<file path="src/rtl/unsigned_mul_8x8_ha_array_accum.sv">
// Final summation of the 8x8 approximate multiplier HA-array rows.
// Captures four (top, bottom) row pairs, then adds one weighted row per cycle.
module unsigned_mul_8x8_ha_array_accum #(
    parameter int NUM_ROWS = 4,
    parameter int OUT_W    = 16
) (
    input  logic             clk,
    input  logic             rst,
    input  logic             in_valid,
    output logic             in_ready,
    input  logic [8:0]       ha_array_0_t,
    input  logic [8:0]       ha_array_1_t,
    input  logic [8:0]       ha_array_2_t,
    input  logic [8:0]       ha_array_3_t,
    input  logic [6:0]       ha_array_0_b,
    input  logic [6:0]       ha_array_1_b,
    input  logic [6:0]       ha_array_2_b,
    input  logic [6:0]       ha_array_3_b,
    output logic             out_valid,
    input  logic             out_ready,
    output logic [OUT_W-1:0] product,
    output logic             out_ovf
);

    localparam int CNT_W = $clog2(NUM_ROWS);

    typedef enum logic [1:0] {
        S_IDLE,
        S_ACCUM,
        S_DONE
    } state_t;

    state_t           r_state;
    logic [CNT_W-1:0] r_cnt;
    logic [OUT_W-1:0] r_acc;
    logic             r_ovf;
    logic             r_in_ready;
    logic             r_out_valid;
    logic [8:0]       r_t [NUM_ROWS];
    logic [6:0]       r_b [NUM_ROWS];

    logic [8:0]       w_t_in [NUM_ROWS];
    logic [6:0]       w_b_in [NUM_ROWS];
    logic             w_accept;
    logic [9:0]       w_row;
    logic [CNT_W:0]   w_shamt;
    logic [OUT_W-1:0] w_addend;
    logic [OUT_W:0]   w_sum;

    assign w_t_in[0] = ha_array_0_t;
    assign w_t_in[1] = ha_array_1_t;
    assign w_t_in[2] = ha_array_2_t;
    assign w_t_in[3] = ha_array_3_t;
    assign w_b_in[0] = ha_array_0_b;
    assign w_b_in[1] = ha_array_1_b;
    assign w_b_in[2] = ha_array_2_b;
    assign w_b_in[3] = ha_array_3_b;

    assign w_accept = r_in_ready && in_valid;

    // Row k sits at weight 2^(2k); the bottom vector is a further 2 bits up.
    assign w_row    = {1'b0, r_t[r_cnt]} + {1'b0, r_b[r_cnt], 2'b00};
    assign w_shamt  = {r_cnt, 1'b0};
    assign w_addend = {{(OUT_W-10){1'b0}}, w_row} << w_shamt;
    assign w_sum    = {1'b0, r_acc} + {1'b0, w_addend};

    always_ff @(posedge clk) begin
        if (w_accept) begin
            for (int k = 0; k < NUM_ROWS; k++) begin
                r_t[k] <= w_t_in[k];
                r_b[k] <= w_b_in[k];
            end
        end
    end

    always_ff @(posedge clk) begin
        if (rst) begin
            r_state     <= S_IDLE;
            r_cnt       <= '0;
            r_acc       <= '0;
            r_ovf       <= 1'b0;
            r_in_ready  <= 1'b1;
            r_out_valid <= 1'b0;
        end else begin
            case (r_state)
                S_IDLE: begin
                    if (w_accept) begin
                        r_acc      <= '0;
                        r_ovf      <= 1'b0;
                        r_cnt      <= '0;
                        r_in_ready <= 1'b0;
                        r_state    <= S_ACCUM;
                    end
                end
                S_ACCUM: begin
                    r_acc <= w_sum[OUT_W-1:0];
                    r_ovf <= r_ovf | w_sum[OUT_W];
                    r_cnt <= r_cnt + 1'b1;
                    if (r_cnt == CNT_W'(NUM_ROWS-1)) begin
                        r_out_valid <= 1'b1;
                        r_state     <= S_DONE;
                    end
                end
                S_DONE: begin
                    if (out_ready) begin
                        r_out_valid <= 1'b0;
                        r_in_ready  <= 1'b1;
                        r_state     <= S_IDLE;
                    end
                end
                default: begin
                    r_out_valid <= 1'b0;
                    r_in_ready  <= 1'b1;
                    r_state     <= S_IDLE;
                end
            endcase
        end
    end

    assign in_ready  = r_in_ready;
    assign out_valid = r_out_valid;
    assign product   = r_acc;
    assign out_ovf   = r_ovf;

endmodule

</file>
<file path="config.mk">
export PLATFORM = asap7
export DESIGN_NAME = unsigned_mul_8x8_ha_array_accum
export DESIGN_NICKNAME = d
export VERILOG_FILES = /design/src/rtl/unsigned_mul_8x8_ha_array_accum.sv
export SDC_FILE = /design/constraint.sdc
export NUM_CORES = 1
export LEC_CHECK = 0
export BUFFER_PORTS_ARGS = -buffer_cell BUFx2_ASAP7_75t_R
export CORE_UTILIZATION = 32
export CORNER = WC
export CTS_CLUSTER_SIZE = 14
export DETAILED_ROUTE_END_ITERATION = 16
export GPL_TIMING_DRIVEN = 0
export HOLD_SLACK_MARGIN = 3.0
export PLACE_DENSITY_LB_ADDON = 0.08
export SLEW_MARGIN = 20
export SYNTH_ARGS = -nofsm -noshare
export SYNTH_HDL_FRONTEND = slang
export SYNTH_SLANG_ARGS = --single-unit
</file>
<file path="constraint.sdc">
# times in ps, capacitances in fF
create_clock -name clk -period 1030 [get_ports clk]
set_input_delay 206 -clock clk [delete_from_list [all_inputs] [get_ports clk]]
set_output_delay 206 -clock clk [all_outputs]
set_load 2 [all_outputs]
</file>
# Word level (Yosys, flattened, before mapping)
# Memories as Yosys holds them, arrays and structs flattened. A register that Yosys moved wholly into a read port is not among the register bits.
# Index checks and enable logic that the tools add are counted.
classes:
  n_shift: 1
  n_eq_ne: 6
  bitwise_logic: 3
  n_addsub: 3
  n_mux: 21
  reduce_logical: 7
op_table:
  columns: ["cell", "count"]
  rows:
  - ["16-bit one-hot mux with 2 select lines", 1]
  - ["16-bit by 16-bit adder with 17-bit output", 1]
  - ["16-bit 2-to-1 mux", 1]
  - ["2-bit 2-to-1 mux", 8]
  - ["10-bit by 3-bit << shifter with 16-bit output", 1]
  - ["9-bit by 9-bit adder with 10-bit output", 1]
  - ["3-bit AND reduction", 3]
  - ["1-bit 2-to-1 mux", 6]
  - ["2-bit != test, second input constant", 3]
  - ["1-bit one-hot mux with 3 select lines", 2]
  - ["2-bit one-hot mux with 3 select lines", 1]
  - ["2-bit equality test, second input constant", 2]
  - ["2-bit one-hot mux with 2 select lines", 1]
  - ["2-bit by 1-bit adder with 2-bit output, second input constant", 1]
  - ["2-bit by 1-bit equality test with 1-bit output, second input constant", 1]
  - ["2-bit zero test", 1]
  - ["1-bit inverter", 2]
  - ["1-bit one-hot mux with 2 select lines", 1]
  - ["2-bit AND reduction", 1]
  - ["2-bit nonzero test", 1]
  - ["1-bit logical AND", 1]
  - ["1-bit bitwise OR", 1]
word_totals:
  ff_bits: 23
  mem_count: 2
  inputBits: 68
  mem_bits_rw: 64
memory_table:
  columns: ["memory", "depth", "width", "rd", "rd_clocked_by_memory_dff", "wr", "line", "rtl"]
  rows:
  - ["r_t", 4, 9, 1, 1, 4, "39", "logic [8:0] r_t [NUM_ROWS];"]
  - ["r_b", 4, 7, 1, 1, 4, "40", "logic [6:0] r_b [NUM_ROWS];"]

# Logic depth before layout (Yosys ltp)
# Gate-level depths: netlist (run 1).
depth:
  depth_word: 5
  mapped_depth: 21
  depth_no_buf: 18

# Worst setup path after synthesis (run 1)
# No wires, ideal clock.
synth_timing:
  kind: "reg-to-reg"
  startpoint: "register with a tool-made name"
  endpoint: "register r_ovf (netlist: out_ovf)"
  t_required_ps: 1022.1
  arrival_ps: 1004.1
  setup_slack_ps: 18.0
  path_buffers: 3
  period_less_slack_ps: 1012.0
  stages_incl_launch_ff: 20
  path_cell_list: "DFFHQNx1 BUFx6f NAND2x1 OA211x2 OA22x2 BUFx2 FAx1 INVx1 OR3x1 AND4x1 OR4x1 NAND3x1 XNOR2x2 AND5x1 OR4x1 AO221x1 AND4x2 OA211x2 OA211x2 BUFx6f"
synth_rtl:
  columns: ["item", "line", "rtl"]
  rows:
  - ["end signal: assignment", "97", "r_ovf <= r_ovf | w_sum[OUT_W];"]
  - ["end: declaration", "36", "logic r_ovf;"]

==> results.toml, run 1 <==
[run_status]
outcome = "complete, no violations"

[cts]
clkLatencyLatePin_ps = 104
htreeDepth = 3
cts_buffer_depth = 2
cts-buffers-inserted = 9
path_clk_slew_ps = 51
cts.sinks = 89
cts-root-buf = "BUFx4"
hold_buffers = 0
cts_tree = "done"

[worst_setup_path]
critPathCapture = "out_ovf"
r2r_slack_ps = 26
path_class = "register to register"
crit_fanout = 5
timing.rr.end = "out_ovf"
cp-start-kind = "register"
worstPathRequired_ps = 1133
r2r_cells = 20
endpoint_kind = "register"
cp.arrival_ps = 1106

[logic_synthesis]
ys.flop_type = "DFFHQNx1"
ys_top_cells_by_area = "DFFHQNx1 (29%), AO21x1 (9.6%), NOR2x1 (7.9%), AO211x2 (4.2%), NAND2x1 (3.9%)"
yosys_register_bits = 89
synth_nets = 770
yosysSeqAreaShare = 0.293
netlist_area_sq_um = 88.6
syn_avg_cell_area_sq_um = 0.127
synth_area_leader_cell = "DFFHQNx1"
async_flop_share = 0
ys_types = 44
synth_warnings = 1
synth_top_area_share = 0.293
syn_inst = 697

[layout]
area_growth_pct = 16.7
postLayoutCoreUtil = 0.378
fillers = 1425
fin_nets = 885
layout-drive-gt1-share = 0.392
antenna_cells = 0
final_cell_area_sq_um = 103
final_cells = 939

[route]
totalWireLength_mm = 2.18
wl_per_cell_microns = 2.32
ant_nets = 0
drc_errors = 0
drt-initial-drc-count = 120
wl_m4_microns = 130
wl_m3_mm = 1.06
vias = 6658
first_pass_iters = 4
wl_m2_microns = 931
viasPerCell = 7.09

[sta]
tightest_slew_ps = 143
slew_viol_final = 0
setup_slack_ps = 26.4
maxSlewHeadroom = 0.552
finalHoldViolCount = 0
setup_viol_count_final = 0
finalSetupTns_ps = 0
layout_min_cycle_time_ps = 1004
rsz0062_at_grt = "no"
whs_ps = 105
fin_crit_sh = 0.974
clock_skew_ps = 9.87
fmax_ghz = 0.996

[global_route]
grt_start_max_net_pins = 20
grt_pass1_wl_mm = 3.37
grt_use_total = 0.0767
grt_pass1_vias = 6514
grt-ovfl-total = 0

[place]
dp_hpwl_mm = 1.74
place_ws_ps = -70.0
placed_cells = 904
io_buffers = 85
place_area_sq_um = 98.3
gp_congestion = 0.543

[die]
die_w_microns = 18.6
rows = 61
coreArea_sq_um = 273
die-area_sq_um = 347
pin_count = 87
start_util = 0.324
die_height_microns = 18.6

[job]
maxCapViolCount = 0

[hold_path]
hold_path_class = "register to register"

[power_and_ir_drop]
ir_drop_uv = 1350
finalPower_uw = 293
power_density_mw_per_mm2 = 2840
leakagePower_nw = 1250
## state kept, by name, indices dropped and copies added (netlist names), named ones only
name	count
in_ready	1
out_ovf	1
out_valid	1
product	16
r_b	28
r_cnt	2
r_state	2
r_t	36
## synthesized netlist by cell type, types with 7 or more instances
cell / instances
OR3x1: 28
AO211x2: 16
AOI22x1: 7
AND3x1: 18
BUFx2: 31
AO21x1: 97
MAJx2: 7
DFFHQNx1: 89
XNOR2x2: 15
NOR2x1: 80
OR4x1: 12
OA21x2: 13
NAND2x1: 39
AO32x1: 10
OA211x2: 25
OAI21x1: 9
OR2x2: 15
INVx1: 53
AOI211x1: 12
AND2x2: 36
AOI21x1: 12
XOR2x2: 7
## per-layer routing
layer,vias up,GRT usage,share of wire
M7,-,0,0
M4,54,0.0238,0.060
M2,3646,0.176,0.43
M1,2681,-,-
M6,0,0,0
M5,0,0.0181,0.028
M3,277,0.156,0.48
## final cells by class
class | instances | area (sq um) | area share
Buffer | 40 | 3.97 | 0.0384
Clock buffer | 9 | 0.919 | 0.00889
Clock inverter | 7 | 1.72 | 0.0166
Inverter | 54 | 2.43 | 0.0236
Multi-Input combinational cell | 513 | 56.8 | 0.550
Sequential cell | 89 | 26.0 | 0.251
Tap cell | 122 | 3.56 | 0.0344
Timing Repair Buffer | 105 | 7.95 | 0.0769
## cells in the final DEF (no fill, tap or decap), drive strengths merged, types with 7 or more instances in the layout
cell type  synthesis  final
AO32              10     10
DFFHQN            89     89
OR3               28     28
AND2              36     36
NOR2              80     80
OA21              13     13
AOI21             12     12
AO21              98     98
AO211             16     16
XNOR2             16     16
OAI21              9      9
AND3              18     18
MAJ                7      7
BUF               41    154
AOI211            12     12
INV               54     57
AOI22              7      7
OR2               15     15
OR4               12     12
OA211             25     25
XOR2               7      7
NAND2             39     39
## where the power goes
group          switching [mW]  internal [mW]
Combinational          0.0644         0.0675
Clock                  0.0369         0.0177
Sequential            0.00973         0.0961
## how the worst min path moves through the flow
stage | to | depth (start not counted) | startpoint
2_1_floorplan | product[0] | 2 | product[0]
3_3_place_gp | product[3] | 2 | product[3]
3_5_place_dp | product[3] | 2 | product[3]
4_1_cts | product[3] | 2 | product[3]
5_1_grt | r_t[3][7] | 2 | r_t[3][7]
6_report | product[3] | 2 | product[3]
## logic make-up after synthesis
family / after synthesis / share of synthesized area
AND/OR/NAND/NOR: 250 / 0.261
adder cells (fa/ha/maj): 12 / 0.0219
flip-flops: 89 / 0.293
XOR/XNOR: 23 / 0.0418
AO/OA/AOI/OAI: 228 / 0.316
buffers and inverters: 95 / 0.0668
## timing repair
action	4_1_cts	5_1_grt
endpoints found under the hold margin	0	0
pin swaps	8	17
setup buffers	10	10
endpoints found under the setup margin	7	5
gates cloned	0	0
resized for setup	11	14
## critical path, stage by stage (launching register included)
cell	delay, ps
DFFHQNx1	117
BUFx6f	46
BUFx6f	30
AND2x2	33
AO211x2	39
OA211x2	61
NOR3x1	32
NOR3x1	42
INVx2	22
FAx1	44
FAx1	61
INVx1	23
AO222x2	70
AO221x1	54
AND5x1	40
OR4x1	64
AO221x1	60
AND4x2	37
OA211x2	49
OA211x2	52
BUFx6f	27
Note: power is estimated with default switching activity, not from simulation.
==> run 2: changes to the inputs <==
CELL_PAD_IN_SITES_DETAIL_PLACEMENT = 1   (was not set)
CELL_PAD_IN_SITES_GLOBAL_PLACEMENT = 1   (was not set)
SETUP_SLACK_MARGIN = 30.0   (was not set)
==> run 2 against run 1 <==
Die area did not move; global-route usage rose by 0.48 points; worst setup slack improved by 5.2 ps; combinational power barely moved; clock skew fell by 0.61 ps; critical path type unchanged; largest power group unchanged; highest routed layer unchanged.
==> results.toml, run 2 (same netlist as run 1, synthesis figures left out) <==
[layout]
layout-drive-gt1-share = 0.395
area_growth_pct = 17.6
regMostFlops = "r_t"
layout_common_cells = "BUFx2 (128), AO21x1 (95), DFFHQNx1 (88)"
largest_reg_flops = 36
fin_nets = 889
antenna_cells = 0
layout_commonest_cell = "BUFx2"

[power_and_ir_drop]
ir_drop_uv = 1030
power_density_mw_per_mm2 = 2930
leakagePower_nw = 1280

[cts]
hold_buffers = 0
clkLatencyLatePin_ps = 102
htreeDepth = 3
cts_buffer_depth = 2
cts-root-buf = "BUFx4"
cts_tree = "done"
path_clk_slew_ps = 50
cts.sinks = 89
cts-buffers-inserted = 9

[global_route]
grt-ovfl-total = 0
grt_pass1_wl_mm = 3.55
grt_pass1_vias = 6772
grt_start_max_net_pins = 18
grt_use_total = 0.0814

[worst_setup_path]
critPathBufInv = 4
r2r_slack_ps = 32
crit_fanout = 8
crit_path_max_incr_delay_ps = 119
critical_path.cell_chain = "BUFx6f > BUFx12f > NAND2x1 > OA211x2 > AO21x2 > NAND2x2 > OR2x2 > FAx1 > INVx1 > FAx1 > FAx1 > BUFx3 > FAx1 > AO221x1 > OA211x2 > OA211x2 > AOI22x1 > AO21x1 > AND5x1 > AO221x1"
endpoint_kind = "register"
timing.rr.end = "product[15]"
cp.arrival_ps = 1083
r2r_cells = 20
slowest_stage = "DFFHQNx2"
critPathMostFrequentCell = "FAx1"
cp-start-kind = "register"
path_class = "register to register"
worstPathRequired_ps = 1115
crit_family = "compound AO/OA/AOI/OAI gates"

[sta]
finalHoldViolCount = 0
rsz0062_at_grt = "yes"
layout_min_cycle_time_ps = 998
whs_ps = 106
fin_crit_sh = 0.969
slew_viol_final = 0
finalSetupTns_ps = 0
setup_viol_count_final = 0
fmax_ghz = 1.00
maxSlewHeadroom = 0.546
tightest_slew_ps = 145
clock_skew_ps = 9.26

[place]
dp_hpwl_mm = 1.83
gp_congestion = 0.559
io_buffers = 85

[route]
first_pass_iters = 4
drt-initial-drc-count = 175
drc_errors = 0
wl_per_cell_microns = 2.45
vias = 6723
ant_nets = 0
totalWireLength_mm = 2.31
viasPerCell = 7.13

[hold_path]
min_from = "product[3]"
whs_path_depth = 2
hold_path_class = "register to register"
hold_path_end = "product[3]"

[job]
maxCapViolCount = 0

[die]
pin_count = 87
coreArea_sq_um = 273
rows = 61
die_height_microns = 18.6
die_w_microns = 18.6
start_util = 0.324
die-area_sq_um = 347

[run_status]
outcome = "complete, no violations"
run 2: cell types whose count changed in the layout (fill, tap and decap cells not counted), sizes merged:
| cell | delta |
|---|---|
| CKINVDC | -1 |
| INV | -1 |
| BUF | +6 |
run 2: power by group:
group,switching [mW],internal [mW]
clock network,0.0337,0.0305
registers,0.00975,0.0961
logic,0.0658,0.0682
total,0.109,0.195
run 2: layout make-up:
class                      instances  area [sq um]
sequential                        89          26.0
clock buffer                      11          1.79
fill                            1678           169
tap                              122          3.56
timing repair buffer             108          8.27
inverter                          54          2.42
clock inverter                     5          1.14
buffer                            41          4.24
multi-input combinational        513          56.8
run 2: timing repair:
item,4_1_cts,5_1_grt
gates resized for setup,16,4
endpoints found under the setup margin,9,6
setup buffers,17,6
pin swaps,16,11
run 2: worst reg2reg max path, stage by stage (launching register included):
cell	delay, ps
DFFHQNx2	119
BUFx6f	47
BUFx12f	27
NAND2x1	10
OA211x2	53
AO21x2	52
NAND2x2	23
OR2x2	36
FAx1	25
INVx1	30
FAx1	45
FAx1	66
BUFx3	50
FAx1	41
AO221x1	61
OA211x2	62
OA211x2	59
AOI22x1	39
AO21x1	49
AND5x1	60
AO221x1	31
run 2: per-stage QoR:
stage                     setup WS (ps)  std cells  utilization  total power, mW  instance area (sq um)
final                              31.6        943        0.382            0.305                    104
after global routing               6.62        943        0.382            0.316                    104
after CTS                          30.0        937        0.378            0.306                    103
after detailed placement          -73.6        904        0.361            0.239                   98.5
after global placement            -72.3        904        0.361            0.238                   98.5
after floorplan                    31.1        697            -            0.218                   88.7
run 2: worst max-delay path by stage:
| stage | from | to | slack [ps] | cells after the start |
|---|---|---|---|---|
| floorplan | register | out_ovf | 31 | 20 |
| global placement | register | out_ovf | -72 | 19 |
| detailed placement | register | out_ovf | -74 | 19 |
| CTS | register | out_ovf | 30 | 20 |
| global route | register | out_ovf | 7 | 21 |
| finish | register | product[15] | 32 | 20 |
run 2: per-layer routing:
metal,vias up,share of wire,GRT usage,wire length [microns]
M1,2688,-,-,-
M2,3775,0.41,0.176,947
M3,206,0.52,0.181,1210
M4,54,0.040,0.0183,93
M5,0,0.024,0.0167,55
M6,0,0,0,0
M7,-,0,0,0
==> run 3: changes to the inputs <==
PLACE_DENSITY = 0.64   (was not set)
PLACE_DENSITY_LB_ADDON = not set   (was 0.08)
==> run 3 against run 2 <==
Die area unchanged; largest cell class unchanged; combinational power about the same; via count down 1.9%.
==> results.toml, run 3 (same netlist as run 1, synthesis figures left out) <==
[global_route]
grt_pass1_wl_mm = 3.33
grt_use_total = 0.0759
grt_start_max_net_pins = 17
grt_pass1_vias = 6478
grt-ovfl-total = 0

[power_and_ir_drop]
combPwrFrac = 0.461
p_switching_uw = 106
switching_share = 0.365
power_density_mw_per_mm2 = 2830
leakagePower_nw = 1250
ir_drop_uv = 958
pwr-share-clk = 0.176
intPower_uw = 184
seqPwrFrac = 0.363

[layout]
fillers = 1704
area_growth_pct = 16.2
largest_reg_flops = 36
antenna_cells = 0
layout_common_cells = "BUFx2 (130), AO21x1 (96), DFFHQNx1 (88)"
fin_nets = 889
layout-drive-gt1-share = 0.396
postLayoutCoreUtil = 0.377
layout_commonest_cell = "BUFx2"
regMostFlops = "r_t"
final_cell_area_sq_um = 103

[route]
wl_m4_microns = 105
wl_m3_mm = 1.04
wl_per_cell_microns = 2.27
viasPerCell = 7.00
wl_m2_microns = 952
vias = 6597
first_pass_iters = 4
ant_nets = 0
highest_layer = "M5"
drc_errors = 0
totalWireLength_mm = 2.15
drt-initial-drc-count = 138

[cts]
cts-buffers-inserted = 9
cts.sinks = 89
cts_buffer_depth = 2
hold_buffers = 0
cts-root-buf = "BUFx4"
clkLatencyLatePin_ps = 100
path_clk_slew_ps = 42
cts_tree = "done"
htreeDepth = 3

[run_status]
outcome = "complete, no violations"

[die]
start_util = 0.324
die_height_microns = 18.6
die-area_sq_um = 347
die_w_microns = 18.6
pin_count = 87
coreArea_sq_um = 273
rows = 61

[place]
io_buffers = 85
gp_congestion = 0.555
dp_hpwl_mm = 1.70
place_area_sq_um = 98.5

[sta]
fin_crit_sh = 0.965
finalHoldViolCount = 0
tightest_slew_ps = 147
rsz0062_at_grt = "yes"
layout_min_cycle_time_ps = 994
fmax_ghz = 1.01
setup_viol_count_final = 0
slew_viol_final = 0
maxSlewHeadroom = 0.539
clock_skew_ps = 8.67
whs_ps = 107

[worst_setup_path]
endpoint_kind = "register"
cp-start-kind = "register"
path_class = "register to register"
r2r_slack_ps = 36
worstPathRequired_ps = 1110
cp.arrival_ps = 1074
crit_fanout = 10

[hold_path]
hold_path_class = "register to register"

[job]
maxCapViolCount = 0
## run 3: cell count changes in the layout (fill, tap and decap cells not counted), moves of 2 or more
| cell | delta |
|---|---|
| BUFx24 | -2 |
| BUFx12f | -2 |
| INVx6 | +2 |
| BUFx2 | +2 |
## run 3: through the flow
stage	cells	total power, mW	worst slack [ps]	TNS, ps
2_1_floorplan	697	0.218	31.1	0
3_5_place_dp	904	0.238	-60.9	-186
6_report	943	0.291	35.8	0
3_3_place_gp	904	0.237	-61.2	-185
4_1_cts	933	0.291	30.4	0
5_1_grt	943	0.303	6.98	0
## run 3: critical path, stage by stage (launching register included)
cell and delay, ps:
DFFHQNx2 128, BUFx6f 47, BUFx12f 31, OR2x2 38, OAI21x1 11, AO21x2 46, NAND2x2 18, OR2x2 41
FAx1 31, INVx1 30, FAx1 54, FAx1 51, BUFx3 46, FAx1 56, AO221x1 63, OA211x2 43
OA211x2 48, AO32x1 45, OA31x2 48, AND5x1 61, AO221x1 31
## run 3: metal layers
layer	vias up	track usage
M6	0	0
M5	0	0.0174
M2	3651	0.178
M4	50	0.0212
M3	207	0.154
M1	2689	-
M7	-	0
## run 3: final cells by class
type	count	area [sq um]	area share
flip-flops and latches	89	26.0	0.252
clock buffers	11	1.24	0.0120
clock inverters	5	0.758	0.00737
well taps	122	3.56	0.0346
inverters	54	2.42	0.0235
repair buffers	108	8.14	0.0791
multi-input cells	513	56.9	0.553
plain buffers	41	3.94	0.0383
## run 3: power by group through the flow
stage                     Clock, mW  Combinational, mW  Sequential, mW
after floorplan                   0              0.110           0.108
after global placement            0              0.128           0.109
after detailed placement          0              0.129           0.109
after CTS                    0.0527              0.132           0.106
after global routing         0.0554              0.141           0.107
final                        0.0513              0.134           0.106
## run 3: final timing paths
| path | from | endpoint | depth (start not counted) |
|---|---|---|---|
| min reg2reg | product[3] | product[3] | 2 |
| min | product[3] | product[3] | 2 |
| max reg2reg | register | product[15] | 20 |
| max | register | product[15] | 20 |
## run 3: timing repair
| item | 4_1_cts | 5_1_grt |
|---|---|---|
| pin swaps | 7 | 21 |
| gates resized for setup | 9 | 8 |
| setup endpoints to repair | 8 | 7 |
| cloned | 1 | 0 |
| setup buffers | 12 | 10 |
